`config.mk`:
```
export PLATFORM = asap7
export DESIGN_NAME = demux_1to3_32bit_flat
export DESIGN_NICKNAME = d
export VERILOG_FILES = /design/src/rtl/demux_1to3_32bit_pkg.sv /design/src/rtl/demux_1to3_32bit_if.sv /design/src/rtl/demux_1to3_32bit_sync_fifo.sv /design/src/rtl/demux_1to3_32bit.sv /design/src/flat_wrapper.sv
export SDC_FILE = /design/constraint.sdc
export NUM_CORES = 1
export LEC_CHECK = 0
export BUFFER_PORTS_ARGS = -buffer_cell BUFx2_ASAP7_75t_R
export CORE_ASPECT_RATIO = 1.25
export CORE_UTILIZATION = 60
export CORNER = BC
export DETAILED_ROUTE_END_ITERATION = 16
export GPL_TIMING_DRIVEN = 1
export MAX_ROUTING_LAYER = M5
export PLACE_DENSITY = 0.88
export SYNTH_ARGS = -nofsm -noshare
export SYNTH_HDL_FRONTEND = slang
export SYNTH_HIERARCHICAL = 1
export SYNTH_MINIMUM_KEEP_SIZE = 0
export SYNTH_SLANG_ARGS = --single-unit
```
`constraint.sdc`:
```
# times in ps, capacitances in fF
create_clock -name Clock -period 679 [get_ports Clock]
set_clock_uncertainty 20 [all_clocks]
set_input_delay 33.95 -clock Clock [delete_from_list [all_inputs] [get_ports Clock]]
set_output_delay 33.95 -clock Clock [all_outputs]
set_load 2 [all_outputs]
```
`src/rtl/demux_1to3_32bit_pkg.sv`:
```
// Shared constants for the 1-to-3 word distributor: select encodings, port indices, entry sizing.
package demux_pkg;

    localparam int unsigned DATA_W  = 32;
    localparam int unsigned SEL_W   = 2;
    localparam int unsigned NUM_OUT = 3;

    // Select encodings; SEL_OUT2 stands for the whole 2'b1? group (only bit 1 is decoded)
    localparam logic [SEL_W-1:0] SEL_OUT0 = 2'b00;
    localparam logic [SEL_W-1:0] SEL_OUT1 = 2'b01;
    localparam logic [SEL_W-1:0] SEL_OUT2 = 2'b10;

    localparam int unsigned PORT0 = 0;
    localparam int unsigned PORT1 = 1;
    localparam int unsigned PORT2 = 2;

    // Queue entry holds {select, data}
    function automatic int unsigned entry_width(input int unsigned data_w);
        return data_w + SEL_W;
    endfunction

    // Select to one-hot destination; an unknown select falls through to all-x
    function automatic logic [NUM_OUT-1:0] sel_decode(input logic [SEL_W-1:0] sel);
        logic [NUM_OUT-1:0] onehot;
        if (sel == SEL_OUT0)
            onehot = 3'b001;
        else if (sel == SEL_OUT1)
            onehot = 3'b010;
        else if (sel[1] == SEL_OUT2[1])
            onehot = 3'b100;
        else
            onehot = 3'bxxx;
        return onehot;
    endfunction

endpackage

```
`src/rtl/demux_1to3_32bit_if.sv`:
```
// Producer/consumer bundle for the 1-to-3 distributor.
interface demux_1to3_32bit_if
    import demux_pkg::*;
#(
    parameter int unsigned WIDTH     = DATA_W,
    parameter int unsigned CNT_WIDTH = 8
);
    logic [WIDTH-1:0]     In;
    logic [SEL_W-1:0]     Select;
    logic                 In_Valid;
    logic                 In_Ready;
    logic [WIDTH-1:0]     Out0;
    logic [WIDTH-1:0]     Out1;
    logic [WIDTH-1:0]     Out2;
    logic [NUM_OUT-1:0]   Out_Valid;
    logic [NUM_OUT-1:0]   Out_Ready;
    logic [CNT_WIDTH-1:0] Count0;
    logic [CNT_WIDTH-1:0] Count1;
    logic [CNT_WIDTH-1:0] Count2;

    modport master (
        output In, Select, In_Valid, Out_Ready,
        input  In_Ready, Out0, Out1, Out2, Out_Valid, Count0, Count1, Count2
    );

    modport slave (
        input  In, Select, In_Valid, Out_Ready,
        output In_Ready, Out0, Out1, Out2, Out_Valid, Count0, Count1, Count2
    );
endinterface

```
`src/rtl/demux_1to3_32bit_sync_fifo.sv`:
```
// Generic synchronous FIFO; full blocks push even when a pop happens in the same cycle.
module sync_fifo #(
    parameter int unsigned WIDTH = 8,
    parameter int unsigned DEPTH = 2
) (
    input  logic             i_clk,
    input  logic             i_rst,
    input  logic             i_push,
    input  logic             i_pop,
    input  logic [WIDTH-1:0] i_data,
    output logic             o_full,
    output logic             o_empty,
    output logic [WIDTH-1:0] o_head
);
    localparam int unsigned PTR_W = (DEPTH > 1) ? $clog2(DEPTH) : 1;
    localparam int unsigned CNT_W = $clog2(DEPTH + 1);

    logic [WIDTH-1:0] r_mem [DEPTH];
    logic [PTR_W-1:0] r_wr_ptr;
    logic [PTR_W-1:0] r_rd_ptr;
    logic [CNT_W-1:0] r_occ;
    logic             w_push;
    logic             w_pop;

    assign o_full  = (r_occ == CNT_W'(DEPTH));
    assign o_empty = (r_occ == CNT_W'(0));
    assign o_head  = r_mem[r_rd_ptr];
    assign w_push  = i_push & ~o_full;
    assign w_pop   = i_pop & ~o_empty;

    // Pointer and occupancy tracking; pointers wrap naturally at DEPTH (power of two)
    always_ff @(posedge i_clk) begin
        if (i_rst) begin
            r_wr_ptr <= '0;
            r_rd_ptr <= '0;
            r_occ    <= '0;
        end else begin
            if (w_push)
                r_wr_ptr <= r_wr_ptr + PTR_W'(1);
            if (w_pop)
                r_rd_ptr <= r_rd_ptr + PTR_W'(1);
            case ({w_push, w_pop})
                2'b10:   r_occ <= r_occ + CNT_W'(1);
                2'b01:   r_occ <= r_occ - CNT_W'(1);
                default: r_occ <= r_occ;
            endcase
        end
    end

    // Storage write; contents are don't-care until pushed, so no reset
    always_ff @(posedge i_clk) begin
        if (w_push)
            r_mem[r_wr_ptr] <= i_data;
    end
endmodule

```
`src/rtl/demux_1to3_32bit.sv`:
```
// Buffered 1-to-3 word distributor: queue words with their select, present the head to one consumer.
module demux_1to3_32bit
    import demux_pkg::*;
#(
    parameter int unsigned WIDTH     = DATA_W,
    parameter int unsigned DEPTH     = 2,
    parameter int unsigned CNT_WIDTH = 8
) (
    input  logic               Clock,
    input  logic               Reset,
    demux_1to3_32bit_if.slave  bus
);
    localparam int unsigned ENT_W = entry_width(WIDTH);

    logic [ENT_W-1:0]     w_head;
    logic [WIDTH-1:0]     w_head_data;
    logic [SEL_W-1:0]     w_head_sel;
    logic                 w_full;
    logic                 w_empty;
    logic                 w_push;
    logic                 w_pop;
    logic [NUM_OUT-1:0]   w_out_valid;
    logic [WIDTH-1:0]     w_out_data;
    logic [WIDTH-1:0]     r_hold;
    logic [CNT_WIDTH-1:0] r_count0;
    logic [CNT_WIDTH-1:0] r_count1;
    logic [CNT_WIDTH-1:0] r_count2;

    sync_fifo #(
        .WIDTH (ENT_W),
        .DEPTH (DEPTH)
    ) u_fifo (
        .i_clk   (Clock),
        .i_rst   (Reset),
        .i_push  (w_push),
        .i_pop   (w_pop),
        .i_data  ({bus.Select, bus.In}),
        .o_full  (w_full),
        .o_empty (w_empty),
        .o_head  (w_head)
    );

    assign w_head_data = w_head[WIDTH-1:0];
    assign w_head_sel  = w_head[ENT_W-1:WIDTH];
    assign w_push      = bus.In_Valid & ~w_full;
    assign w_pop       = |(w_out_valid & bus.Out_Ready);

    // Destination decode and data select; empty queue shows the last delivered word
    always_comb begin
        w_out_valid = '0;
        w_out_data  = r_hold;
        if (!w_empty) begin
            w_out_valid = sel_decode(w_head_sel);
            w_out_data  = w_head_data;
        end
    end

    // Remember the word leaving the queue so data ports hold it while empty
    always_ff @(posedge Clock) begin
        if (Reset)
            r_hold <= '0;
        else if (w_pop)
            r_hold <= w_head_data;
    end

    // Per-port delivered-word counters, wrapping at 2^CNT_WIDTH
    always_ff @(posedge Clock) begin
        if (Reset) begin
            r_count0 <= '0;
            r_count1 <= '0;
            r_count2 <= '0;
        end else if (w_pop) begin
            if (w_out_valid[PORT0])
                r_count0 <= r_count0 + CNT_WIDTH'(1);
            if (w_out_valid[PORT1])
                r_count1 <= r_count1 + CNT_WIDTH'(1);
            if (w_out_valid[PORT2])
                r_count2 <= r_count2 + CNT_WIDTH'(1);
        end
    end

    assign bus.In_Ready  = ~w_full;
    assign bus.Out_Valid = w_out_valid;
    assign bus.Out0      = w_out_data;
    assign bus.Out1      = w_out_data;
    assign bus.Out2      = w_out_data;
    assign bus.Count0    = r_count0;
    assign bus.Count1    = r_count1;
    assign bus.Count2    = r_count2;
endmodule

```
`src/flat_wrapper.sv`:
```
// flat-port wrapper written by rule: the top's interface ports become plain ports
module demux_1to3_32bit_flat import demux_pkg::*;
#(
    parameter int unsigned WIDTH     = DATA_W,
    parameter int unsigned DEPTH     = 2,
    parameter int unsigned CNT_WIDTH = 8
)
  (Clock, Reset, bus_In, bus_Select, bus_In_Valid, bus_Out_Ready, bus_In_Ready, bus_Out0, bus_Out1, bus_Out2, bus_Out_Valid, bus_Count0, bus_Count1, bus_Count2);
  demux_1to3_32bit_if #(.WIDTH(WIDTH), .CNT_WIDTH(CNT_WIDTH)) bus_i ();
  input  logic Clock;
  input  logic Reset;
  input wire logic [$bits(bus_i.In)-1:0] bus_In;
  input wire logic [$bits(bus_i.Select)-1:0] bus_Select;
  input wire logic [$bits(bus_i.In_Valid)-1:0] bus_In_Valid;
  input wire logic [$bits(bus_i.Out_Ready)-1:0] bus_Out_Ready;
  output wire logic [$bits(bus_i.In_Ready)-1:0] bus_In_Ready;
  output wire logic [$bits(bus_i.Out0)-1:0] bus_Out0;
  output wire logic [$bits(bus_i.Out1)-1:0] bus_Out1;
  output wire logic [$bits(bus_i.Out2)-1:0] bus_Out2;
  output wire logic [$bits(bus_i.Out_Valid)-1:0] bus_Out_Valid;
  output wire logic [$bits(bus_i.Count0)-1:0] bus_Count0;
  output wire logic [$bits(bus_i.Count1)-1:0] bus_Count1;
  output wire logic [$bits(bus_i.Count2)-1:0] bus_Count2;
  assign bus_i.In = bus_In;
  assign bus_i.Select = bus_Select;
  assign bus_i.In_Valid = bus_In_Valid;
  assign bus_i.Out_Ready = bus_Out_Ready;
  assign bus_In_Ready = bus_i.In_Ready;
  assign bus_Out0 = bus_i.Out0;
  assign bus_Out1 = bus_i.Out1;
  assign bus_Out2 = bus_i.Out2;
  assign bus_Out_Valid = bus_i.Out_Valid;
  assign bus_Count0 = bus_i.Count0;
  assign bus_Count1 = bus_i.Count1;
  assign bus_Count2 = bus_i.Count2;
  demux_1to3_32bit #(.WIDTH(WIDTH), .DEPTH(DEPTH), .CNT_WIDTH(CNT_WIDTH)) u_core (.Clock(Clock), .Reset(Reset), .bus(bus_i));
endmodule
```
; ---- Word-level counts from Yosys, hierarchy flattened
; Memories as Yosys holds them, arrays and structs flattened. A register that Yosys moved wholly into a read port is not among the register bits.
; Cells that the tools add are included.
[totals]
output_inout_bits = 124
regBits = 60
in_bits = 40
mem_count = 1
mem_bits_rw = 68
wordCells = 42
[memory_table]
columns = name, depth, word_bits, read_ports, rd_clocked_by_memory_dff, write_ports, line_no
row1 = u_core.u_fifo.r_mem, 2, 34, 1, 1, 1, demux_1to3_32bit_sync_fifo.sv:18  ; logic [WIDTH-1:0] r_mem [DEPTH];
[classes]
n_mux = 10
eq_ne = 4
reduce_logical = 7
bitwise = 6
addsub = 7
[ops]
columns = cell, count
row1 = 2-to-1 mux 32 bit, 1
row2 = "adder 8 x 1 -> 8 bit, second input constant", 3
row3 = 2-to-1 mux 3 bit, 4
row4 = AND reduction 2 bit, 3
row5 = "equality test 2 x 1 -> 1 bit, second input constant", 2
row6 = "equality test 2 bit, second input constant", 2
row7 = logical NOT 2 bit, 2
row8 = 2-to-1 mux 1 bit, 4
row9 = case mux 2 bit (2 select lines), 1
row10 = AND 1 bit, 3
row11 = AND 3 bit, 1
row12 = OR reduction 3 bit, 1
row13 = "adder 1 bit, second input constant", 2
row14 = "adder 2 x 1 -> 2 bit, second input constant", 1
row15 = NOT 1 bit, 2
row16 = nonzero test 2 bit, 1
row17 = "subtractor 2 x 1 -> 2 bit, second input constant", 1

; ---- Logic depth before layout (Yosys ltp)
; Gate-level depths: netlist of run 1.
[depth]
depth_word = 9
depth_mapped = 13
depth_no_buf = 9

; ---- Cells and area by module
; Netlist of run 1, hierarchy kept.
[modules_own_cells]
columns = mod, cells_each, seq_area_each_um2, instances, area_per_inst_um2
row1 = demux_1to3_32bit, 422, 16.330, 1, 47.924
row2 = sync_fifo, 363, 21.287, 1, 47.108

; ---- Least setup slack after synthesis of run 1
; OpenSTA, ideal clock, no wires.
[synth_path]
kind = register to register
from = register (tool-made name)
to = register (tool-made name)
synth_period_minus_slack_ps = 302.9
stages_incl_launch_ff = 14
setup_time_ps = 15.0
path_buffers = 4
t_required_ps = 644.0
slack_ps = 376.1
t_arrival_ps = 267.9
cell_sequence = DFFHQNx1 -> BUFx2 -> BUFx2 -> NAND2x1 -> OA21x2 -> NAND2x2 -> OA211x2 -> BUFx6f -> NOR3x1 -> BUFx4f -> INVx1 -> OR2x2 -> XOR2x2 -> AND2x2

; ---- Worst setup path after layout of run 1
[layout_path]
from = register u_core.u_fifo.r_occ[0]
to = output bus_Out1[0]
[layout_between]
elab_chain_cells = 2
[layout_lines]
columns = item, line_no
row1 = "start, declared", demux_1to3_32bit_sync_fifo.sv:21  ; logic [CNT_W-1:0] r_occ;
row2 = "start signal, assigned", demux_1to3_32bit_sync_fifo.sv:43  ; 2'b10: r_occ <= r_occ + CNT_W'(1);
row3 = "start signal, assigned", demux_1to3_32bit_sync_fifo.sv:44  ; 2'b01: r_occ <= r_occ - CNT_W'(1);
row4 = "start signal, assigned", demux_1to3_32bit_sync_fifo.sv:45  ; default: r_occ <= r_occ;
row5 = logical NOT 2 bit, demux_1to3_32bit_sync_fifo.sv:26  ; assign o_empty = (r_occ == CNT_W'(0));
row6 = via u_core.w_empty, demux_1to3_32bit.sv:19  ; logic w_empty;
row7 = 2-to-1 mux 32 bit, demux_1to3_32bit.sv:52  ; if (!w_empty) begin
row8 = "end, declared", flat_wrapper.sv:18  ; output wire logic [$bits(bus_i.Out1)-1:0] bus_Out1;
; The timed path passes the listed nets, and every way through them passes these cells.

==> out/qor.csv, run 1 <==
stage,metric,value,unit
cells_and_area,antenna-diode-count,0,
power,p_clk_frac,0.230,
cells_and_area,fin_cells,1117,
detailed_routing,first_iter_violations,109,
critical_path,worst-path-max-fanout,71,
detailed_routing,viasPerCell,6.59,
timing,hold_ws,2.97,ps
timing,rsz0062_at_grt,false,
floorplanning,fp-row-count,51,
floorplanning,die_width,13.3,microns
cells_and_area,post-route-cell-area,116,sq um
grt,grt_pass1_vias,6946,
critical_path,ff2ff_path_depth,10,
yosys,netlist_area,95.0,sq um
grt,grt_overflow_total,0,
run,drv_cap,0,
timing,setup_ws,231,ps
timing,fin_tns_setup,0,ps
detailed_routing,vias,7356,
critical_path,max_stage_delay,120,ps
timing,period_share,0.660,
hold_path,hold_class,primary input to flop,
critical_path,cp_top_family,buffers and inverters,
critical_path,rrSetupSlack,269,ps
detailed_routing,dr.pass1.iters,4,
floorplanning,die_h,16.1,microns
clock_tree,cts_setup_buffers,0,
grt,grt_pass1_wl,3190,microns
placed_design,placed_cell_area,99.3,sq um
timing,slew_headroom,0.0221,
critical_path,worst_setup_path_start_kind,flop,
status,status,completed,
timing,final_max_slew_viol_count,0,
yosys,synth_cells,785,
floorplanning,die_area,213,sq um
critical_path,reg2reg_to,u_core/u_fifo/r_occ[0]$_SDFFE_PP0P_,
timing,finalHoldViolCount,0,
power,peakVddDrop,0.00705,V
cells_and_area,final_nets,1042,
critical_path,criticalPathCategory,flop to primary output,
timing,setup_viol,0,
clock_tree,cts.path.max_buffers,2,
critical_path,arrival,394,ps
clock_tree,clock-sinks,129,
floorplanning,initial_core_util,0.617,
power,internal_power,0.976,mW
clock_tree,clk_latency,62,ps
critical_path,crit_path_end,bus_Out1[0],
yosys,synth_cell_types,32,
cells_and_area,syn_to_final_growth,22.0,%
timing,min_period,448,ps
detailed_routing,remaining_drc_errors,0,
yosys,syn_avg_cell_area,0.121,sq um
timing,fmax,2230,MHz
floorplanning,core_area,154,sq um
placed_design,place.gp.congestion,0.558,
clock_tree,cts_root_buf,BUFx4,
power,leakage,72.3,nW
power,power_frac_comb,0.428,
placed_design,io_buffer_count,163,
placed_design,post-place-ws,270,ps
detailed_routing,ant_nets,0,
critical_path,cp_cell_sequence,AND2x2 > INVx1 > AO21x1 > BUFx2,
critical_path,cp.required,625,ps
yosys,ys_ff_latch,129,
timing,worstMarginPinSlew,313,ps
power,power.share.sequential,0.342,
floorplanning,io_pins,164,
detailed_routing,routedWlPerCell,1.80,microns
power,switching_power,0.492,mW
cells_and_area,drive_gt1_frac,0.511,
power,powerDensity,12700,nW/um^2
clock_tree,clkSlewWorstSetupHoldPaths,13,ps
critical_path,worst-path-buf-inv,2,
critical_path,end_kind,primary output,
yosys,ys_seq_area_frac,0.396,
power,netSwitchingFraction,0.335,
yosys,ys_warn_count,34,
clock_tree,tritoncts,built,
placed_design,placed_cells,935,
grt,grt_max_degree,72,
yosys,synth_nets,825,
clock_tree,post_cts_resized,0,
clock_tree,htreeDepth,4,
placed_design,place_hpwl,1190,microns
critical_path,crit_start,u_core/u_fifo/r_occ[0]$_SDFFE_PP0P_,
grt,grt_use_total,0.148,
critical_path,worst_path_max_delay_cell,INVx1,
clock_tree,cts_buffers,17,
critical_path,worstSetupPathDepth,4,
detailed_routing,drt-total-wl,2010,microns
[timing repair]
| action | CTS | global route |
|---|---|---|
| endpoints found under the hold margin | 85 | 2 |
| hold buffers | 148 | 2 |
| endpoints found under the setup margin | 0 | 0 |
[how the worst min path moves through the flow]
stage	endpoint	from	cells past startpoint	slack, ps
after floorplan	u_core/u_fifo/r_occ[0]$_SDFFE_PP0P_	Reset	1	10
after global placement	u_core/u_fifo/r_occ[0]$_SDFFE_PP0P_	Reset	2	27
after detailed placement	u_core/u_fifo/r_occ[0]$_SDFFE_PP0P_	Reset	2	27
after CTS	u_core/u_fifo/r_mem[0][5]$_DFFE_PP_	bus_In[5]	5	0.3
after global routing	u_core/u_fifo/r_mem[1][16]$_DFFE_PP_	bus_In[16]	5	1
final	u_core/u_fifo/r_mem[1][13]$_DFFE_PP_	bus_In[13]	5	3
[logic make-up after synthesis]
kind of cell / count (synthesis) / synth area share
simple gates: 238 / 0.229
xor+xnor: 7 / 0.0120
compound gates: 191 / 0.203
flops: 129 / 0.396
buf+inv: 220 / 0.160
[metrics by stage]
step	total power, mW	utilization
6_report	1.47	0.753
5_1_grt	1.51	0.753
4_1_cts	1.45	0.752
3_5_place_dp	1.08	0.645
3_3_place_gp	1.07	0.645
2_1_floorplan	1.03	-
[sequential cells by signal, indices dropped and copies added (netlist names), named ones only]
signal	count
u_core/r_hold	32
u_core/u_fifo/r_occ	2
u_core/u_fifo/r_rd_ptr	1
u_core/u_fifo/r_mem	68
u_core/bus.Count0	8
u_core/bus.Count1	8
u_core/u_fifo/r_wr_ptr	1
u_core/bus.Count2	8
[cell type report]
| cell class | count | area (sq um) |
|---|---|---|
| Multi-Input combinational cell | 436 | 42.2 |
| Fill cell | 688 | 38.0 |
| Sequential cell | 129 | 37.6 |
| Timing Repair Buffer | 314 | 22.9 |
| Clock buffer | 23 | 4.86 |
| Inverter | 104 | 4.58 |
| Tap cell | 102 | 2.97 |
| Clock inverter | 9 | 0.773 |
[power by group through the flow]
| stage | Sequential, mW | Combinational, mW | Clock (mW) |
|---|---|---|---|
| 2_1_floorplan | 0.500 | 0.530 | 0 |
| 3_3_place_gp | 0.507 | 0.567 | 0 |
| 3_5_place_dp | 0.508 | 0.571 | 0 |
| 4_1_cts | 0.500 | 0.617 | 0.337 |
| 5_1_grt | 0.506 | 0.653 | 0.348 |
| 6_report | 0.502 | 0.629 | 0.337 |
[tightest hold or removal path, stage by stage]
cell	delay, ps
BUFx2	10
BUFx2	12
BUFx2	12
BUFx2	13
AO21x2	16
[routing by layer]
layer  routed length, microns  vias to the layer above  GRT usage  part of all wire
M1                          -                     2932          -                 -
M2                        696                     3801      0.230              0.35
M3                       1050                      513      0.248              0.52
M4                        173                      110     0.0345             0.086
M5                         85                        0     0.0413             0.042
M6                          0                        0          -                 0
M7                          0                        -          -                 0
[placed cells by master (no fill, tap or decap), drive strengths merged, types with 38 or more instances in the layout]
cell type,instances
AND2,44
AO21,105
BUF,337
DFFHQN,129
INV,113
NAND2,44
NOR2,71
OA21,38
OA211,39
OR4,38
[synth_stat cells (all sizes together)]
cell / instances / area share
AO21: 105 / 0.10
DFFHQN: 129 / 0.40
AND5: 2 / 0.0025
OR2: 7 / 0.0064
OR5: 4 / 0.0049
NOR3: 1 / 0.0017
XOR2: 1 / 0.0017
AND3: 16 / 0.015
OA211: 39 / 0.048
OR4: 38 / 0.041
XNOR2: 6 / 0.010
NOR2: 71 / 0.065
BUF: 116 / 0.11
OA21: 38 / 0.041
AND2: 44 / 0.041
INV: 104 / 0.048
OA31: 1 / 0.0023
OAI21: 5 / 0.0061
NAND2: 44 / 0.041
AOI21: 2 / 0.0025
AO31: 1 / 0.0025
OR3: 11 / 0.010
Note: power is estimated with default switching activity, not from simulation.
==> inputs of run 2 (changes only) <==
--- a/config.mk
+++ b/config.mk
@@ -5,14 +5,15 @@
 export SDC_FILE = /design/constraint.sdc
 export NUM_CORES = 1
 export LEC_CHECK = 0
+export ABC_AREA = 1
 export BUFFER_PORTS_ARGS = -buffer_cell BUFx2_ASAP7_75t_R
 export CORE_ASPECT_RATIO = 1.25
-export CORE_UTILIZATION = 60
+export CORE_UTILIZATION = 56
 export CORNER = BC
 export DETAILED_ROUTE_END_ITERATION = 16
 export GPL_TIMING_DRIVEN = 1
 export MAX_ROUTING_LAYER = M5
-export PLACE_DENSITY = 0.88
+export PLACE_DENSITY = 0.82
 export SYNTH_ARGS = -nofsm -noshare
 export SYNTH_HDL_FRONTEND = slang
 export SYNTH_HIERARCHICAL = 1
==> constraint.sdc (replaced) <==
# times in ps, capacitances in fF
create_clock -name Clock -period 430 [get_ports Clock]
set_clock_uncertainty 20 [all_clocks]
set_input_delay 21.5 -clock Clock [delete_from_list [all_inputs] [get_ports Clock]]
set_output_delay 21.5 -clock Clock [all_outputs]
set_load 2 [all_outputs]
==> run 2 against run 1 <==
Against the previous run:
- core utilization is 3.5 points lower
- highest routed layer unchanged
- flip-flop and latch count stayed put
- largest cell class unchanged
- global-route usage is 2.5 points lower
- critical endpoint is now u_core/u_fifo/r_occ[0]$_SDFFE_PP0P_
- largest power group unchanged
==> out/qor.csv, run 2 <==
stage,metric,value,unit,change
status,status,completed,,
clock_tree,htreeDepth,4,,unchanged
timing,fin_tns_setup,0,ps,unchanged
clock_tree,clock-sinks,129,,unchanged
timing,setup_viol,0,,unchanged
detailed_routing,viasPerCell,5.88,,-11%
yosys,netlist_area,100,sq um,+5.6%
power,peakVddDrop,0.00447,V,-37%
grt,grt_max_degree,66,,-8.3%
detailed_routing,dr.pass1.iters,4,,unchanged
yosys,synthArstFlopShare,0,,unchanged
timing,final_max_slew_viol_count,0,,unchanged
detailed_routing,vias,7144,,-2.9%
detailed_routing,drt-total-wl,1830,microns,-8.8%
critical_path,worst_setup_path_start_kind,flop,,
critical_path,end_kind,flop,,
clock_tree,tritoncts,built,,
clock_tree,cts_buffers,17,,unchanged
yosys,synth_comb_area_leader,simple AND/OR/NAND/NOR gates,,
yosys,synth.area.top_cells,"DFFHQNx1, OAI21x1, NOR2x1",,
yosys,post_synth_fa_ha_maj_area_fraction,0,,unchanged
clock_tree,cts_root_buf,BUFx4,,
grt,grt_pass1_vias,6877,,-0.99%
yosys,synthXorXnorAreaFrac,0,,-0.0120
yosys,synth_area_leader_cell,DFFHQNx1,,
critical_path,worst-path-max-fanout,26,,-63%
critical_path,arrival,377,ps,-17 ps
clock_tree,clk_latency,61,ps,-2 ps
yosys,synth.most_common_cell,DFFHQNx1,,
detailed_routing,ant_nets,0,,unchanged
yosys,synth_cell_types,23,,-28%
floorplanning,io_pins,164,,unchanged
cells_and_area,drive_gt1_frac,0.454,,-0.0574
cells_and_area,final_cell_mix,"BUFx2, DFFHQNx1, OAI21x1, NOR2x1, NAND2x1",,
cells_and_area,regArea,37.6,sq um,unchanged
yosys,synth_ff_type,DFFHQNx1,,
timing,worstMarginPinSlew,216,ps,-97.4 ps
placed_design,io_buffer_count,163,,unchanged
cells_and_area,num-fill-cells,871,,+27%
floorplanning,die_width,14.0,microns,+5.4%
floorplanning,die_area,237,sq um,+11%
cells_and_area,multi_input_area,50.0,sq um,+19%
yosys,synth-simple-area-share,0.291,,+0.0625
timing,min_period,342,ps,
cells_and_area,final_common_cell,BUFx2,,
yosys,synth_nets,838,,+1.6%
yosys,ys_ff_latch,129,,unchanged
timing,slew_headroom,0.326,,+0.304
yosys,ys_seq_area_frac,0.375,,-0.0209
timing,period_share,0.795,,
cells_and_area,final_nets,1140,,+9.4%
critical_path,cp_top_family,simple AND/OR/NAND/NOR gates,,
timing,finalHoldViolCount,0,,unchanged
timing,rsz0062_at_grt,false,,
critical_path,worst_path_max_delay_cell,DFFHQNx2,,
detailed_routing,remaining_drc_errors,0,,unchanged
timing,hold_ws,4.27,ps,+1.30 ps
placed_design,place.gp.congestion,0.554,,-0.79%
grt,grt_use_total,0.124,,-0.0247
yosys,synth_cells,798,,+1.7%
grt,grt_overflow_total,0,,unchanged
yosys,netlist.area_leader.share,0.375,,-0.0209
critical_path,max_stage_delay,76,ps,-45 ps
critical_path,cp_cell_sequence,NOR2x1 > AO21x1 > NOR2x2 > NAND3x2 > NAND2x2 > NOR2x2 > INVx1 > OAI21x1 > NAND2x1 > AND2x2 > NOR2x1,,
cells_and_area,top_register,u_core/u_fifo/r_mem,,
power,powerDensity,17400,nW/um^2,+37%
floorplanning,die_h,17.0,microns,+5.6%
clock_tree,post_cts_resized,0,,unchanged
cells_and_area,largest_reg_flops,68,,unchanged
grt,grt_pass1_wl,2980,microns,-6.6%
clock_tree,cts.path.max_buffers,2,,unchanged
yosys,ys_warn_count,34,,unchanged
placed_design,place_hpwl,1170,microns,-1.4%
detailed_routing,routedWlPerCell,1.51,microns,-16%
yosys,synth_compound_gate_area_share,0.207,,+0.00411
clock_tree,clkSlewWorstSetupHoldPaths,10,ps,-3 ps
cells_and_area,antenna-diode-count,0,,unchanged
floorplanning,fp-row-count,55,,+7.8%
hold_path,hold_class,primary input to flop,,
timing,fmax,2920,MHz,
cells_and_area,top_regs,"u_core/u_fifo/r_mem (68), u_core/r_hold (32)",,
critical_path,cp.required,465,ps,-160 ps
yosys,syn_avg_cell_area,0.126,sq um,+3.8%
detailed_routing,first_iter_violations,103,,-5.5%
cells_and_area,syn_to_final_growth,26.9,%,
critical_path,criticalPathCategory,flop to flop,,
yosys,yosys-top-cells-count,"DFFHQNx1, OAI21x1, NOR2x1, NAND2x1, BUFx2",,
run,drv_cap,0,,unchanged
power,leakage,77.8,nW,+7.7%
floorplanning,initial_core_util,0.566,,-0.0513
floorplanning,core_area,177,sq um,+15%
critical_path,worst-path-buf-inv,1,,-1
run 2: cell count changes in the layout (fill, tap and decap cells not counted), moves of 29 or more:
cell,change
NAND2x1,+45
AO21x2,-29
NOR2x2,+29
OA211x2,-39
BUFx2,+72
OAI21x1,+104
OR4x1,-33
INVx1,-30
OA21x2,-32
NOR2x1,+33
run 2: through the flow:
stage / instance area (sq um) / worst slack (ps) / std cells / power, mW / utilization
2_1_floorplan: 100 / 115 / 798 / 1.61 / -
3_3_place_gp: 107 / 89.0 / 972 / 1.68 / 0.603
3_5_place_dp: 107 / 84.6 / 972 / 1.69 / 0.603
4_1_cts: 126 / 85.5 / 1200 / 2.21 / 0.712
5_1_grt: 127 / 69.6 / 1216 / 2.28 / 0.718
6_report: 127 / 88.1 / 1216 / 2.21 / 0.718
run 2: metal layers:
metal,share of wire,track usage,wire (microns)
M3,0.50,0.197,912
M5,0.059,0.0435,109
M7,0,-,0
M4,0.070,0.0294,129
M6,0,-,0
M2,0.37,0.194,680
run 2: cell families (layout without fill, tap and decap cells):
logic type,after synthesis,count (layout)
AOI/OAI and AO/OA,198,198
and+or+nand+nor,289,289
DFF,129,129
buffers and inverters,182,490
run 2: repair_timing:
item                      4_1_cts  5_1_grt
hold buffers                  203       16
setup buffers                   0        0
hold endpoints to repair       97       29
run 2: power breakdown:
part,switching (mW),internal (mW)
logic,0.489,0.473
registers,0.116,0.689
clock network,0.167,0.276
run 2: cell type report:
class	count	area share
multi-input cells	487	0.393
flip-flops and latches	129	0.296
repair buffers	389	0.225
clock buffers	25	0.0346
inverters	76	0.0266
well taps	110	0.0252
run 2: path summary, 6_finish.rpt:
check,start,endpoint,slack (ps),depth (start not counted)
max,flop,u_core/u_fifo/r_occ[0]$_SDFFE_PP0P_,88,11
min,bus_In[28],u_core/u_fifo/r_mem[0][28]$_DFFE_PP_,4,7
max reg2reg,flop,u_core/u_fifo/r_occ[0]$_SDFFE_PP0P_,88,11
min reg2reg,u_core/u_fifo/r_mem[0][14]$_DFFE_PP_,u_core/u_fifo/r_mem[0][14]$_DFFE_PP_,15,1
run 2: tightest hold or removal path: cells and delay by family:
| family | cells | cell delay, ps |
|---|---|---|
| AO/OA/AOI/OAI | 1 | 6 |
| buffers and inverters | 5 | 60 |
| AND/OR/NAND/NOR | 1 | 9 |
==> inputs of run 3 (changes only) <==
--- a/config.mk
+++ b/config.mk
@@ -5,7 +5,7 @@
 export SDC_FILE = /design/constraint.sdc
 export NUM_CORES = 1
 export LEC_CHECK = 0
-export ABC_AREA = 1
+export ABC_AREA = 0
 export BUFFER_PORTS_ARGS = -buffer_cell BUFx2_ASAP7_75t_R
 export CORE_ASPECT_RATIO = 1.25
 export CORE_UTILIZATION = 56
@@ -13,7 +13,7 @@
 export DETAILED_ROUTE_END_ITERATION = 16
 export GPL_TIMING_DRIVEN = 1
 export MAX_ROUTING_LAYER = M5
-export PLACE_DENSITY = 0.82
+export PLACE_DENSITY = 0.83
 export SYNTH_ARGS = -nofsm -noshare
 export SYNTH_HDL_FRONTEND = slang
 export SYNTH_HIERARCHICAL = 1
==> constraint.sdc (replaced) <==
# times in ps, capacitances in fF
create_clock -name Clock -period 320 [get_ports Clock]
set_clock_uncertainty 20 [all_clocks]
set_input_delay 16 -clock Clock [delete_from_list [all_inputs] [get_ports Clock]]
set_output_delay 16 -clock Clock [all_outputs]
set_load 2 [all_outputs]
==> run 3 against run 2 <==
Against the previous run:
- setup slack worse by 65 ps
- combinational power grew 41%
- register-to-register slack lost 39 ps
- sequential share of layout area is 1.0 points higher
- sequential power grew 32%
- non-clock buffer count grew 16
- cell count fell by 0.33%
- clock power is 61% higher
- power grew 42%
- die area shrank 4.6%
- critical endpoint is now bus_Out2[17]
==> out/qor.csv, run 3 (synthesized netlist as in run 1, its figures left out) <==
stage,metric,value,unit,change
cells_and_area,final_cell_mix,"BUFx2, DFFHQNx1, INVx1, AO21x1, NOR2x1",,
placed_design,post-place-ws,63.4,ps,-21.2 ps
grt,grt_overflow_total,0,,unchanged
floorplanning,die_width,13.7,microns,-2.3%
timing,worstMarginPinSlew,128,ps,-88.0 ps
detailed_routing,first_iter_violations,148,,+44%
power,p_clk_frac,0.229,,+0.028
floorplanning,die_h,16.6,microns,-2.4%
detailed_routing,remaining_drc_errors,0,,unchanged
critical_path,max_stage_delay,51,ps,-25 ps
placed_design,place_hpwl,1190,microns,+1.7%
critical_path,worst_setup_path_start_kind,flop,,
grt,grt_pass1_wl,3200,microns,+7.3%
cells_and_area,final_common_cell,BUFx2,,
power,switching_power,1.04,mW,+35%
critical_path,criticalPathCategory,flop to primary output,,
detailed_routing,drt-total-wl,2010,microns,+9.4%
floorplanning,core_area,166,sq um,-6.3%
timing,fmax,3370,MHz,
grt,grt_use_total,0.141,,+0.0168
clock_tree,cts_root_buf,BUFx4,,
timing,final_max_slew_viol_count,0,,unchanged
grt,grt_pass1_vias,7046,,+2.5%
floorplanning,die_area,226,sq um,-4.6%
cells_and_area,top_regs,"u_core/u_fifo/r_mem (68), u_core/r_hold (32)",,
power,peakVddDrop,0.00738,V,+65%
placed_design,place.gp.congestion,0.545,,-1.5%
status,status,completed,,
power,netSwitchingFraction,0.332,,-0.0174
cells_and_area,utilization,0.741,,+0.0228
placed_design,placed_cell_area,101,sq um,-5.6%
timing,slew_headroom,0.601,,+0.275
power,power_frac_comb,0.434,,about the same
detailed_routing,viasPerCell,6.20,,+5.6%
clock_tree,cts_buffers,17,,unchanged
clock_tree,clock-sinks,129,,unchanged
power,internal_power,2.09,mW,+45%
cells_and_area,syn_to_final_growth,29.5,%,
power,leakage,77.2,nW,-0.83%
placed_design,placed_cells,953,,-2.0%
critical_path,cp_cell_sequence,BUFx3 > NAND2x1 > OA21x2 > AO21x1 > BUFx2,,
floorplanning,io_pins,164,,unchanged
cells_and_area,antenna-diode-count,0,,unchanged
clock_tree,tritoncts,built,,
power,power,3.13,mW,+42%
run,drv_cap,0,,unchanged
critical_path,end_kind,primary output,,
detailed_routing,dr.pass1.iters,4,,unchanged
cells_and_area,post-route-cell-area,123,sq um,-3.3%
critical_path,arrival,260,ps,-117 ps
floorplanning,fp-row-count,53,,-3.6%
timing,fin_tns_setup,0,ps,unchanged
clock_tree,post_cts_resized,0,,unchanged
timing,hold_ws,2.77,ps,-1.51 ps
clock_tree,clkSlewWorstSetupHoldPaths,11,ps,about the same
clock_tree,htreeDepth,4,,unchanged
placed_design,io_buffer_count,163,,unchanged
cells_and_area,largest_reg_flops,68,,unchanged
detailed_routing,ant_nets,0,,unchanged
timing,setup_viol,0,,unchanged
power,power.share.sequential,0.337,,-0.027
detailed_routing,routedWlPerCell,1.65,microns,+9.8%
critical_path,worst-path-max-fanout,48,,+85%
critical_path,cp.required,284,ps,-181 ps
timing,setup_ws,23.5,ps,-64.6 ps
timing,period_share,0.926,,
cells_and_area,final_nets,1133,,-0.61%
cells_and_area,top_register,u_core/u_fifo/r_mem,,
floorplanning,initial_core_util,0.572,,+0.00590
clock_tree,cts.path.max_buffers,2,,unchanged
timing,min_period,296,ps,
hold_path,hold_class,primary input to flop,,
critical_path,worst_path_max_delay_cell,DFFHQNx2,,
cells_and_area,fin_cells,1212,,-0.33%
grt,grt_max_degree,49,,-26%
cells_and_area,drive_gt1_frac,0.552,,+0.0976
power,powerDensity,25400,nW/um^2,+46%
detailed_routing,vias,7518,,+5.2%
timing,rsz0062_at_grt,false,,
clock_tree,clk_latency,64,ps,+4 ps
clock_tree,cts_setup_buffers,0,,unchanged
timing,finalHoldViolCount,0,,unchanged
-- run 3: power by group through the flow --
stage               clock (mW)  sequential (mW)  combinational (mW)
global placement             0             1.07                1.21
floorplan                    0             1.06                1.12
detailed placement           0             1.07                1.22
CTS                      0.717             1.05                1.33
global route             0.741             1.06                1.41
finish                   0.715             1.06                1.36
-- run 3: final cells by class --
cell class / count / area (sq um)
Fill cell: 813 / 43.0
Multi-Input combinational cell: 436 / 42.2
Sequential cell: 129 / 37.6
Timing Repair Buffer: 405 / 30.0
Clock buffer: 23 / 4.86
Inverter: 104 / 4.58
Tap cell: 106 / 3.09
Clock inverter: 9 / 0.787
-- run 3: worst paths after layout --
path	start	endpoint	slack [ps]	cells after the start
max	flop	bus_Out2[17]	24	5
min	Reset	u_core/u_fifo/r_occ[0]$_SDFFE_PP0P_	3	7
max reg2reg	flop	u_core/u_fifo/r_occ[0]$_SDFFE_PP0P_	49	9
min reg2reg	u_core/bus.Count1[7]$_SDFFE_PP0P_	u_core/bus.Count1[7]$_SDFFE_PP0P_	29	2
-- run 3: critical path, delay by kind of cell, from the launching register on --
kind | cells | cell delay (ps)
buffers and inverters | 2 | 62
AO/OA/AOI/OAI | 2 | 38
flip-flops | 1 | 51
AND/OR/NAND/NOR | 1 | 22
-- run 3: routing by layer --
metal  vias to the layer above  track usage  routed length (microns)
M1                        3114            -                        -
M2                        3880        0.223                      710
M3                         414        0.227                     1030
M4                         110       0.0349                      172
M5                           0       0.0407                       93
M6                           0            -                        0
M7                           -            -                        0
-- run 3: timing repair --
| item | CTS | global route |
|---|---|---|
| hold buffers | 198 | 29 |
| endpoints found under the hold margin | 96 | 34 |
| endpoints found under the setup margin | 0 | 0 |
